==> config.mk <==
export PLATFORM = asap7
export DESIGN_NAME = lsu
export DESIGN_NICKNAME = d
export VERILOG_FILES = /design/src/rtl/lsu_pkg.sv /design/src/rtl/lsu_fault_chk.sv /design/src/rtl/lsu.sv
export SDC_FILE = /design/constraint.sdc
export NUM_CORES = 1
export LEC_CHECK = 0
export ABC_AREA = 1
export BUFFER_PORTS_ARGS = -buffer_cell BUFx2_ASAP7_75t_R
export CAP_MARGIN = 20
export CELL_PAD_IN_SITES_DETAIL_PLACEMENT = 0
export CELL_PAD_IN_SITES_GLOBAL_PLACEMENT = 1
export CORE_AREA = 1 1 15.1 15.3
export CORNER = BC
export DETAILED_ROUTE_END_ITERATION = 10
export DIE_AREA = 0 0 16.1 16.3
export GPL_TIMING_DRIVEN = 0
export PLACE_DENSITY = 0.95
export RECOVER_POWER = 50
export SKIP_LAST_GASP = 1
export SYNTH_ARGS = -nofsm -noshare
export SYNTH_HDL_FRONTEND = slang
export SYNTH_SLANG_ARGS = --single-unit
==> constraint.sdc <==
# times in ps, capacitances in fF
create_clock -name clk -period 290 [get_ports clk]
set_clock_uncertainty 5 [all_clocks]
set_input_delay 14.5 -clock clk [delete_from_list [all_inputs] [get_ports clk]]
set_output_delay 14.5 -clock clk [all_outputs]
set_load 1 [all_outputs]
==> src/rtl/lsu_pkg.sv <==
// lsu_pkg: shared types and defaults for the load/store unit
package lsu_pkg;

    typedef enum logic [1:0] {
        SZ_BYTE = 2'b00,
        SZ_HALF = 2'b01,
        SZ_WORD = 2'b10
    } size_e;

    typedef enum logic {
        SG_SIGNED   = 1'b0,
        SG_UNSIGNED = 1'b1
    } sign_e;

    typedef enum logic [1:0] {
        S_IDLE    = 2'd0,
        S_ISSUE   = 2'd1,
        S_CAPTURE = 2'd2,
        S_RESP    = 2'd3
    } state_e;

    localparam logic [31:0] MMIO_BASE_DEF = 32'h1100_0000;

endpackage

==> src/rtl/lsu_fault_chk.sv <==
// lsu_fault_chk: combinational alignment/range fault and IO-region classification
module lsu_fault_chk
    import lsu_pkg::*;
#(
    parameter int          MEM_WIDTH = 15,
    parameter logic [31:0] MMIO_BASE = MMIO_BASE_DEF
) (
    input  logic [31:0] addr,
    input  logic [1:0]  size,
    output logic        fault,
    output logic        is_io
);

    logic w_in_mem;
    logic w_misalign;

    // Region decode: data memory sits at the bottom, MMIO from MMIO_BASE upward, the gap faults
    always_comb begin
        w_in_mem   = (addr >> MEM_WIDTH) == 32'd0;
        is_io      = addr >= MMIO_BASE;
        w_misalign = (size == 2'b11) ||
                     (size == SZ_HALF && addr[0]) ||
                     (size == SZ_WORD && addr[1:0] != 2'b00);
        fault      = w_misalign || (!w_in_mem && !is_io) || (is_io && size != SZ_WORD);
    end

endmodule

==> src/rtl/lsu.sv <==
// lsu: single-outstanding load/store unit routing CPU requests to data memory or MMIO
module lsu
    import lsu_pkg::*;
#(
    parameter int          MEM_WIDTH = 15,
    parameter logic [31:0] MMIO_BASE = MMIO_BASE_DEF
) (
    input  logic        clk,
    input  logic        rst,
    input  logic        req_valid,
    output logic        req_ready,
    input  logic        req_we,
    input  logic [31:0] req_addr,
    input  logic [31:0] req_wdata,
    input  logic [1:0]  req_size,
    input  logic        req_sign,
    output logic        resp_valid,
    output logic [31:0] resp_rdata,
    output logic        resp_err,
    output logic        mem_rd,
    output logic        mem_wr,
    output logic [31:0] mem_addr,
    output logic [31:0] mem_wdata,
    output logic [1:0]  mem_size,
    output logic        mem_sign,
    input  logic [31:0] mem_rdata,
    input  logic        mem_err,
    output logic        io_rd,
    output logic        io_wr,
    output logic [31:0] io_addr,
    output logic [31:0] io_wdata,
    input  logic [31:0] io_rdata
);

    state_e      r_state;
    logic [31:0] r_addr;
    logic [31:0] r_wdata;
    logic [31:0] r_rdata;
    logic [1:0]  r_size;
    logic        r_sign;
    logic        r_we;
    logic        r_io;
    logic        r_err;
    logic        w_fault;
    logic        w_io;

    lsu_fault_chk #(
        .MEM_WIDTH (MEM_WIDTH),
        .MMIO_BASE (MMIO_BASE)
    ) u_fault_chk (
        .addr  (req_addr),
        .size  (req_size),
        .fault (w_fault),
        .is_io (w_io)
    );

    // Request FSM: latch on accept, faults skip straight to RESP, memory loads take an extra capture cycle
    always_ff @(posedge clk) begin
        if (rst) begin
            r_state <= S_IDLE;
            r_addr  <= '0;
            r_wdata <= '0;
            r_rdata <= '0;
            r_size  <= '0;
            r_sign  <= 1'b0;
            r_we    <= 1'b0;
            r_io    <= 1'b0;
            r_err   <= 1'b0;
        end else begin
            case (r_state)
                S_IDLE: if (req_valid) begin
                    r_addr  <= req_addr;
                    r_wdata <= req_wdata;
                    r_size  <= req_size;
                    r_sign  <= req_sign;
                    r_we    <= req_we;
                    r_io    <= w_io;
                    r_err   <= w_fault;
                    r_rdata <= '0;
                    r_state <= w_fault ? S_RESP : S_ISSUE;
                end
                S_ISSUE: begin
                    if (r_io) begin
                        r_rdata <= r_we ? 32'd0 : io_rdata;
                        r_state <= S_RESP;
                    end else begin
                        r_err   <= mem_err;
                        r_state <= r_we ? S_RESP : S_CAPTURE;
                    end
                end
                S_CAPTURE: begin
                    r_rdata <= r_err ? 32'd0 : mem_rdata;
                    r_state <= S_RESP;
                end
                S_RESP: r_state <= S_IDLE;
            endcase
        end
    end

    // Strobes decode from state so each fires for exactly the one ISSUE cycle
    always_comb begin
        req_ready  = r_state == S_IDLE;
        resp_valid = r_state == S_RESP;
        resp_err   = resp_valid && r_err;
        resp_rdata = r_rdata;
        mem_rd     = r_state == S_ISSUE && !r_io && !r_we;
        mem_wr     = r_state == S_ISSUE && !r_io && r_we;
        io_rd      = r_state == S_ISSUE && r_io && !r_we;
        io_wr      = r_state == S_ISSUE && r_io && r_we;
        mem_addr   = r_addr;
        mem_wdata  = r_wdata;
        mem_size   = r_size;
        mem_sign   = r_sign;
        io_addr    = r_addr;
        io_wdata   = r_wdata;
    end

endmodule

==> results of run 1 <==
power by group through the flow:
stage | Clock [W] | Combinational (W) | Sequential, W
3_3_place_gp | 0 | 0.000636 | 0.000708
5_1_grt | 0.000331 | 0.000845 | 0.000691
6_report | 0.000316 | 0.000815 | 0.000688
3_5_place_dp | 0 | 0.000639 | 0.000709
4_1_cts | 0.000316 | 0.000725 | 0.000687
2_1_floorplan | 0 | 0.000424 | 0.000706
metrics by stage:
stage | power (W) | hold slack [ps]
3_3_place_gp | 0.00134 | 21.4
3_5_place_dp | 0.00135 | 21.3
2_1_floorplan | 0.00113 | 4.23
4_1_cts | 0.00173 | -17.6
5_1_grt | 0.00187 | 0.910
6_report | 0.00182 | 0.913
worst max-delay path, stage by stage, from the launching register on:
cell and delay [ps]:
DFFHQNx1 54, INVx1 15, NOR2x1 15, BUFx2 27
BUFx2 29, AND3x1 21, BUFx2 14
timing repair:
action | 4_1_cts | 5_1_grt
hold buffers | 206 | 130
setup endpoints to repair | 0 | 0
hold endpoints to repair | 104 | 35
cell type report:
| type | count | share of cell area, % |
|---|---|---|
| clock inverter | 5 | 0.390 |
| multi-input combinational | 277 | 23.2 |
| timing repair buffer | 641 | 37.9 |
| clock buffer | 11 | 0.992 |
| inverter | 112 | 3.99 |
| buffer | 105 | 6.52 |
| tap | 104 | 2.46 |
| sequential | 104 | 24.6 |
cell families (layout without fill, tap and decap cells):
kind of cell / Yosys count / count (layout) / synth area share (%)
AOI/OAI and AO/OA: 246 / 246 / 35.7
buffers and inverters: 217 / 874 / 18.0
DFF: 104 / 104 / 42.1
and+or+nand+nor: 31 / 31 / 4.11
per-layer routing:
metal	part of all wire [%]	wire length, um	vias up
M7	0	0	-
M5	8.9	226	0
M3	48	1230	654
M4	9.8	250	229
M2	33	845	4095
M6	0	0	0
M1	-	-	3202
flip-flops by register name, summed over array words and instances, names as in the netlist:
register and cells:
io_addr 32, io_wdata 32, mem_sign 1, mem_size 2, r_err 1, r_io 1
r_state 2, r_we 1, resp_rdata 32
cell usage after synthesis:
| cell | n | area [sq um] |
|---|---|---|
| DFFHQNx1 | 104 | 30.3 |
| OAI21x1 | 3 | 0.350 |
| AO21x1 | 2 | 0.175 |
| NAND3x1 | 1 | 0.160 |
| INVx2 | 2 | 0.117 |
| NOR2x2 | 2 | 0.292 |
| BUFx4f | 2 | 0.233 |
| NOR2x1 | 12 | 1.05 |
| OA21x2 | 203 | 20.7 |
| BUFx6f | 3 | 0.437 |
| AOI211x1 | 1 | 0.175 |
| AO21x2 | 1 | 0.102 |
| OR2x2 | 1 | 0.0875 |
| AND3x1 | 6 | 0.525 |
| AO32x1 | 32 | 3.73 |
| BUFx2 | 94 | 6.85 |
| NAND2x1 | 4 | 0.350 |
| AND2x2 | 4 | 0.350 |
| INVx1 | 110 | 4.81 |
| AND2x4 | 1 | 0.146 |
| AOI21x1 | 4 | 0.467 |
| BUFx3 | 6 | 0.525 |
worst max path at each step:
stage                        end  slack, ps  depth (start not counted)
CTS                       mem_wr         45                          6
finish                    mem_wr         43                          6
global route               io_wr         37                          6
global placement    io_wdata[29]        100                          6
detailed placement  io_wdata[29]         99                          6
floorplan           io_wdata[21]        111                          6
==> results.py, run 1 <==
metrics = {
    "run_status": {
        "outcome": "finished clean",
    },
    "clock_tree": {
        "h-tree-depth": 3,
        "clk_path_buf_depth": 2,
        "path_clk_slew_ps": 24,
        "cts_root_buf": "BUFx4",
        "cts_tree": "done",
        "clock-sinks": 104,
        "post-cts-setup-buffers": 0,
        "clk_latency_ps": 50,
        "cts_resized": 0,
        "cts_made_buffers": 9,
    },
    "die": {
        "core_sq_um": 197,
        "io_pins": 306,
        "rows": 52,
        "die_w_um": 16.1,
        "start_util_pct": 36.5,
        "die_h_um": 16.3,
        "die_area_sq_um": 262,
    },
    "final_layout": {
        "area_growth_pct": 71.5,
        "final_common_cell": "BUFx2",
        "final_cell_area_sq_um": 123,
        "fin_cells": 1359,
        "n_antenna_cell": 0,
        "layout_common_cells": "BUFx2 (736), OA21x2 (203), INVx1 (110)",
        "drive_gt1_share_pct": 77.7,
        "seqCellArea_sq_um": 30.3,
        "multi_input_area_sq_um": 28.7,
        "fin_util_pct": 62.6,
        "fillers": 953,
        "num-nets-final": 1386,
    },
    "timing": {
        "rsz0062_at_grt": "no",
        "setup_tns_ps": 0,
        "setup_violations": 0,
        "slew_violations": 0,
        "tightest_slew_ps": 57.2,
        "hold_viol": 0,
        "timing.fmax_mhz": 4050,
        "fin_crit_sh_pct": 85.2,
        "maxSlewHeadroom_pct": 82.1,
        "setup_ws_ps": 43.0,
        "post-route-min-period_ps": 247,
    },
    "global_routing": {
        "grt.m4_usage_pct": 3.73,
        "grt_use_total_pct": 10.4,
        "grt_pass1_wl_um": 3540,
        "grt_pass1_vias": 7479,
        "m3_usage_pct": 21.6,
        "use_m2_pct": 20.8,
        "grt_max_degree": 18,
        "top_usage_layer": "M3",
        "overflow": 0,
    },
    "setup_path": {
        "crit_arrival_ps": 228,
        "ff2ff_setup_slack_ps": 71,
        "crit_required_ps": 271,
        "crit_path_start": "r_state[1]",
        "end_kind": "primary output",
        "worstReg2RegStart": "r_state[1]",
        "critPathKind": "reg2out",
        "r2r_cells": 8,
        "reg2reg_to": "resp_rdata[27]",
        "path_max_fanout": 10,
        "startpoint_type": "flip-flop",
    },
    "pwr": {
        "internal-power_w": 0.00126,
        "switchingPower_w": 0.000559,
        "switching_share_pct": 30.7,
        "clkPwrFrac_pct": 17.4,
        "p_leak_nw": 76.8,
        "cellPowerDensity_nw_per_um2": 14700,
        "peakVddDrop_mv": 5.07,
        "p_comb_share_pct": 44.8,
        "seqPwrFrac_pct": 37.8,
    },
    "logic_synthesis": {
        "synth_fp_nets": 734,
        "synth_seq_cells": 104,
        "ys_types": 22,
        "synthCells": 598,
        "ys_seq_area_share_pct": 42.1,
        "avgSynthCellArea_sq_um": 0.120,
        "ys_warn_count": 1,
        "synth_area_sq_um": 72.0,
    },
    "placed_design": {
        "place_area_sq_um": 97.2,
        "place.gp.congestion": 0.581,
        "dp_hpwl_um": 1680,
        "pre_cts_slack_ps": 98.8,
        "io_buffers": 305,
        "placed_cells": 1007,
    },
    "drt": {
        "first_iter_violations": 98,
        "dr.pass1.iters": 4,
        "drc": 0,
        "viasPerCell": 6.02,
        "routedWlPerCell_um": 1.88,
        "vias": 8180,
        "wirelength_um": 2550,
        "ant_nets": 0,
    },
    "hold_path": {
        "worst_hold_path_type": "in2reg",
        "worstHoldPathCells": 4,
        "hold_start": "req_addr[0]",
        "holdPathEnd": "io_addr[0]",
    },
    "job": {
        "maxCapViolCount": 0,
    },
}
No activity file was read; power rests on OpenSTA's default activity.
==> run 2, diff against run 1 <==
--- a/config.mk
+++ b/config.mk
@@ -10,12 +10,12 @@
 export CAP_MARGIN = 20
 export CELL_PAD_IN_SITES_DETAIL_PLACEMENT = 0
 export CELL_PAD_IN_SITES_GLOBAL_PLACEMENT = 1
-export CORE_AREA = 1 1 15.1 15.3
+export CORE_AREA = 1 1 15.7 15.9
 export CORNER = BC
 export DETAILED_ROUTE_END_ITERATION = 10
-export DIE_AREA = 0 0 16.1 16.3
+export DIE_AREA = 0 0 16.7 16.9
 export GPL_TIMING_DRIVEN = 0
-export PLACE_DENSITY = 0.95
+export PLACE_DENSITY = 0.9
 export RECOVER_POWER = 50
 export SKIP_LAST_GASP = 1
 export SYNTH_ARGS = -nofsm -noshare
==> constraint.sdc (replaced) <==
# times in ps, capacitances in fF
create_clock -name clk -period 280 [get_ports clk]
set_clock_uncertainty 5 [all_clocks]
set_input_delay 14 -clock clk [delete_from_list [all_inputs] [get_ports clk]]
set_output_delay 14 -clock clk [all_outputs]
set_load 1 [all_outputs]
==> results.py, run 2 (synthesis gave the netlist of run 1 again) <==
metrics = {
    "final_layout": {
        "seqCellArea_sq_um": 30.3,
        "num-nets-final": 1388,
        "layout_common_cells": "BUFx2 (740), OA21x2 (203), INVx1 (110)",
        "final_common_cell": "BUFx2",
        "drive_gt1_share_pct": 77.7,
        "fillers": 1074,
        "final_cell_area_sq_um": 125,
        "n_antenna_cell": 0,
        "multi_input_area_sq_um": 28.7,
        "fin_cells": 1365,
        "area_growth_pct": 73.0,
    },
    "global_routing": {
        "grt_pass1_vias": 7237,
        "grt_pass1_wl_um": 3470,
        "grt_max_degree": 17,
        "grt_use_total_pct": 9.53,
        "overflow": 0,
    },
    "die": {
        "start_util_pct": 33.7,
        "io_pins": 306,
        "die_area_sq_um": 282,
        "die_h_um": 16.9,
        "rows": 54,
        "die_w_um": 16.7,
        "core_sq_um": 213,
    },
    "pwr": {
        "internal-power_w": 0.00142,
        "p_comb_share_pct": 42.3,
        "p_leak_nw": 77.8,
        "switching_share_pct": 28.4,
        "switchingPower_w": 0.000563,
        "cellPowerDensity_nw_per_um2": 15900,
        "seqPwrFrac_pct": 35.9,
        "clkPwrFrac_pct": 21.8,
        "peakVddDrop_mv": 4.98,
    },
    "setup_path": {
        "path_max_fanout": 10,
        "worstReg2RegStart": "r_state[1]",
        "reg2reg_to": "resp_rdata[28]",
        "cpLargestDelayFamily": "buffers and inverters",
        "crit_required_ps": 261,
        "end_kind": "primary output",
        "critPathKind": "reg2out",
        "ff2ff_setup_slack_ps": 65,
        "crit_arrival_ps": 228,
        "cpMostUsedCell": "BUFx2",
        "worstPathCellList": "INVx1, NOR2x1, BUFx2, BUFx2, AND3x1, BUFx2",
        "r2r_cells": 8,
        "startpoint_type": "flip-flop",
        "max_stage_delay_ps": 53,
        "crit_path_top_delay_cell": "DFFHQNx1",
        "path_buf_inv": 4,
    },
    "placed_design": {
        "pre_cts_slack_ps": 86.1,
        "io_buffers": 305,
        "place_area_sq_um": 97.4,
        "place.gp.congestion": 0.581,
        "dp_hpwl_um": 1700,
        "placed_cells": 1011,
    },
    "clock_tree": {
        "h-tree-depth": 3,
        "path_clk_slew_ps": 22,
        "cts_tree": "done",
        "post-cts-setup-buffers": 0,
        "clk_path_buf_depth": 2,
        "cts_made_buffers": 9,
        "clk_latency_ps": 50,
        "clock-sinks": 104,
        "cts_resized": 0,
        "cts_root_buf": "BUFx4",
    },
    "timing": {
        "rsz0062_at_grt": "no",
        "slew_violations": 0,
        "tightest_slew_ps": 58.3,
        "setup_violations": 0,
        "timing.fmax_mhz": 4050,
        "fin_crit_sh_pct": 88.1,
        "setup_ws_ps": 33.3,
        "post-route-min-period_ps": 247,
        "setup_tns_ps": 0,
        "hold_viol": 0,
        "maxSlewHeadroom_pct": 81.8,
        "holdWs_ps": 3.78,
    },
    "drt": {
        "dr.pass1.iters": 4,
        "dr_wl_m3_um": 1180,
        "routedWlPerCell_um": 1.80,
        "m2_length_um": 854,
        "vias": 8068,
        "drc": 0,
        "wirelength_um": 2460,
        "ant_nets": 0,
        "first_iter_violations": 91,
        "viasPerCell": 5.91,
        "wl_m4_um": 206,
    },
    "hold_path": {
        "worst_hold_path_type": "in2reg",
        "holdPathEnd": "io_addr[28]",
        "worstHoldPathCells": 4,
        "hold_start": "req_addr[28]",
    },
    "run_status": {
        "outcome": "finished clean",
    },
    "job": {
        "maxCapViolCount": 0,
    },
}
[run 2: layout make-up]
type	count	area share, %
Multi-Input combinational cell	277	23.0
Buffer	105	6.46
Tap cell	108	2.53
Sequential cell	104	24.4
Clock buffer	15	1.97
Clock inverter	1	0.0819
Timing Repair Buffer	643	37.6
Inverter	112	3.96
[run 2: how the worst max path moves through the flow]
| stage | start | cells after the start | to | slack [ps] |
|---|---|---|---|---|
| floorplan | r_state[0] | 6 | io_wdata[21] | 101 |
| finish | r_state[1] | 6 | io_rd | 33 |
| global route | r_state[1] | 6 | io_rd | 22 |
| CTS | r_state[1] | 6 | io_rd | 34 |
| global placement | r_state[0] | 6 | io_wdata[30] | 88 |
| detailed placement | r_state[0] | 6 | io_addr[5] | 86 |
[run 2: timing repair]
action,in CTS,in global routing
endpoints found under the hold margin,104,36
endpoints found under the setup margin,0,0
hold buffers,206,132
[run 2: metrics by stage]
step           utilization (%)  power (W)
2_1_floorplan                -    0.00117
3_3_place_gp              45.6    0.00139
5_1_grt                   58.4    0.00204
3_5_place_dp              45.6    0.00140
6_report                  58.4    0.00198
4_1_cts                   53.9    0.00190
[run 2: power groups by stage]
stage          Clock (W)  Sequential (W)  Combinational, W
6_report        0.000432        0.000712          0.000840
5_1_grt         0.000450        0.000715          0.000873
4_1_cts         0.000435        0.000712          0.000752
3_5_place_dp           0        0.000734          0.000663
3_3_place_gp           0        0.000733          0.000660
2_1_floorplan          0        0.000731          0.000439
[run 2: worst register-to-register path, stage by stage (launching register included)]
cell,delay (ps)
DFFHQNx1,52
INVx1,17
NOR2x1,15
BUFx2,28
BUFx2,30
AO32x1,28
BUFx2,14
OA21x2,16
BUFx2,13
[run 2: per-layer routing]
layer | part of all wire [%] | up-vias | track usage, %
M4 | 8.4 | 229 | 3.33
M7 | 0 | - | 0
M1 | - | 3206 | -
M6 | 0 | 0 | 0
M2 | 35 | 4045 | 19.3
M3 | 48 | 586 | 19.4
M5 | 9.0 | 2 | 4.54
==> run 3, diff against run 2 <==
--- a/config.mk
+++ b/config.mk
@@ -16,7 +16,6 @@
 export DIE_AREA = 0 0 16.7 16.9
 export GPL_TIMING_DRIVEN = 0
 export PLACE_DENSITY = 0.9
-export RECOVER_POWER = 50
 export SKIP_LAST_GASP = 1
 export SYNTH_ARGS = -nofsm -noshare
 export SYNTH_HDL_FRONTEND = slang
==> results.py, run 3 (synthesis gave the netlist of run 1 again) <==
metrics = {
    "hold_path": {
        "worst_hold_path_type": "in2reg",
    },
    "drt": {
        "routedWlPerCell_um": 1.80,
        "vias": 8068,
        "viasPerCell": 5.91,
        "drc": 0,
        "wirelength_um": 2460,
        "first_iter_violations": 91,
        "dr.pass1.iters": 4,
        "ant_nets": 0,
    },
    "clock_tree": {
        "path_clk_slew_ps": 22,
        "post-cts-setup-buffers": 0,
        "cts_root_buf": "BUFx4",
        "cts_tree": "done",
        "clk_path_buf_depth": 2,
        "cts_resized": 0,
        "clk_latency_ps": 50,
        "clock-sinks": 104,
        "cts_made_buffers": 9,
        "cts_hold_buf": 206,
        "h-tree-depth": 3,
    },
    "die": {
        "die_area_sq_um": 282,
        "io_pins": 306,
        "die_w_um": 16.7,
        "die_h_um": 16.9,
        "rows": 54,
        "core_sq_um": 213,
        "start_util_pct": 33.7,
    },
    "timing": {
        "setup_violations": 0,
        "slew_violations": 0,
        "tightest_slew_ps": 58.3,
        "post-route-min-period_ps": 247,
        "setup_tns_ps": 0,
        "hold_viol": 0,
        "fin_crit_sh_pct": 88.1,
        "maxSlewHeadroom_pct": 81.8,
        "rsz0062_at_grt": "no",
        "timing.fmax_mhz": 4050,
    },
    "setup_path": {
        "max_stage_delay_ps": 53,
        "crit_path_start": "r_state[1]",
        "startpoint_type": "flip-flop",
        "cpLargestDelayFamily": "buffers and inverters",
        "worstReg2RegStart": "r_state[1]",
        "r2r_cells": 8,
        "cpMostUsedCell": "BUFx2",
        "ff2ff_setup_slack_ps": 65,
        "path_buf_inv": 4,
        "path_max_fanout": 10,
        "reg2reg_to": "resp_rdata[28]",
        "crit_required_ps": 261,
        "worstPathCellList": "INVx1, NOR2x1, BUFx2, BUFx2, AND3x1, BUFx2",
        "crit_arrival_ps": 228,
        "crit_path_top_delay_cell": "DFFHQNx1",
        "critPathCapture": "io_rd",
        "critPathKind": "reg2out",
        "end_kind": "primary output",
        "cp.depth": 6,
    },
    "pwr": {
        "p_comb_share_pct": 42.3,
        "switching_share_pct": 28.4,
        "clkPwrFrac_pct": 21.8,
        "internal-power_w": 0.00142,
        "cellPowerDensity_nw_per_um2": 15900,
        "seqPwrFrac_pct": 35.9,
        "switchingPower_w": 0.000563,
        "p_leak_nw": 77.8,
        "peakVddDrop_mv": 4.98,
    },
    "final_layout": {
        "drive_gt1_share_pct": 77.8,
        "layout_common_cells": "BUFx2 (740), OA21x2 (203), INVx1 (110)",
        "final_common_cell": "BUFx2",
        "num-nets-final": 1388,
        "n_antenna_cell": 0,
        "area_growth_pct": 73.0,
        "fin_cells": 1365,
    },
    "global_routing": {
        "grt_pass1_vias": 7237,
        "grt_max_degree": 17,
        "grt_pass1_wl_um": 3470,
        "grt_use_total_pct": 9.53,
        "overflow": 0,
    },
    "job": {
        "maxCapViolCount": 0,
    },
    "placed_design": {
        "place.gp.congestion": 0.581,
        "placed_cells": 1011,
        "dp_hpwl_um": 1700,
        "io_buffers": 305,
    },
    "run_status": {
        "outcome": "finished clean",
    },
}
## run 3: worst register-to-register path: cells and delay by family (launching register included)
family                 cells  stage delay, ps
buffers and inverters      5             102
flip-flops                 1              52
AO/OA/AOI/OAI              2              43
AND/OR/NAND/NOR            1              15
## run 3: metal layers
metal | track usage (%) | wire length, um
M7 | 0 | 0
M6 | 0 | 0
M5 | 4.54 | 221
M4 | 3.33 | 206
M3 | 19.4 | 1180
M2 | 19.3 | 855
## run 3: final cells by class
class / instances / area, sq um
multi-input combinational: 277 / 28.7
clock buffer: 15 / 2.45
timing repair buffer: 643 / 46.9
sequential: 104 / 30.3
fill: 1073 / 88.8
tap: 108 / 3.15
buffer: 105 / 8.05
inverter: 112 / 4.93
clock inverter: 1 / 0.102
## run 3: through the flow
stage	total power (W)	hold slack [ps]	utilization, %	setup WS [ps]	area [sq um]
detailed placement	0.00140	20.9	45.6	86.1	97.4
finish	0.00198	3.78	58.4	33.3	125
CTS	0.00190	-18.0	53.9	34.1	115
global placement	0.00139	20.6	45.6	87.9	97.4
global route	0.00204	1.11	58.4	22.5	125
floorplan	0.00117	3.73	-	101	72.0
## run 3: power groups by stage
stage / logic (W) / registers, W / clock network (W)
after floorplan: 0.000439 / 0.000731 / 0
after global placement: 0.000660 / 0.000733 / 0
after detailed placement: 0.000663 / 0.000734 / 0
after CTS: 0.000752 / 0.000712 / 0.000435
after global routing: 0.000873 / 0.000715 / 0.000450
final: 0.000840 / 0.000712 / 0.000432
## run 3: worst min-delay path by stage
| stage | startpoint | to | slack [ps] | depth (start not counted) |
|---|---|---|---|---|
| after global placement | rst | r_err | 21 | 2 |
| final | req_addr[28] | io_addr[28] | 4 | 4 |
| after detailed placement | rst | r_err | 21 | 2 |
| after global routing | req_addr[28] | io_addr[28] | 1 | 4 |
| after floorplan | rst | r_err | 4 | 1 |
| after CTS | mem_rdata[17] | resp_rdata[17] | -18 | 3 |
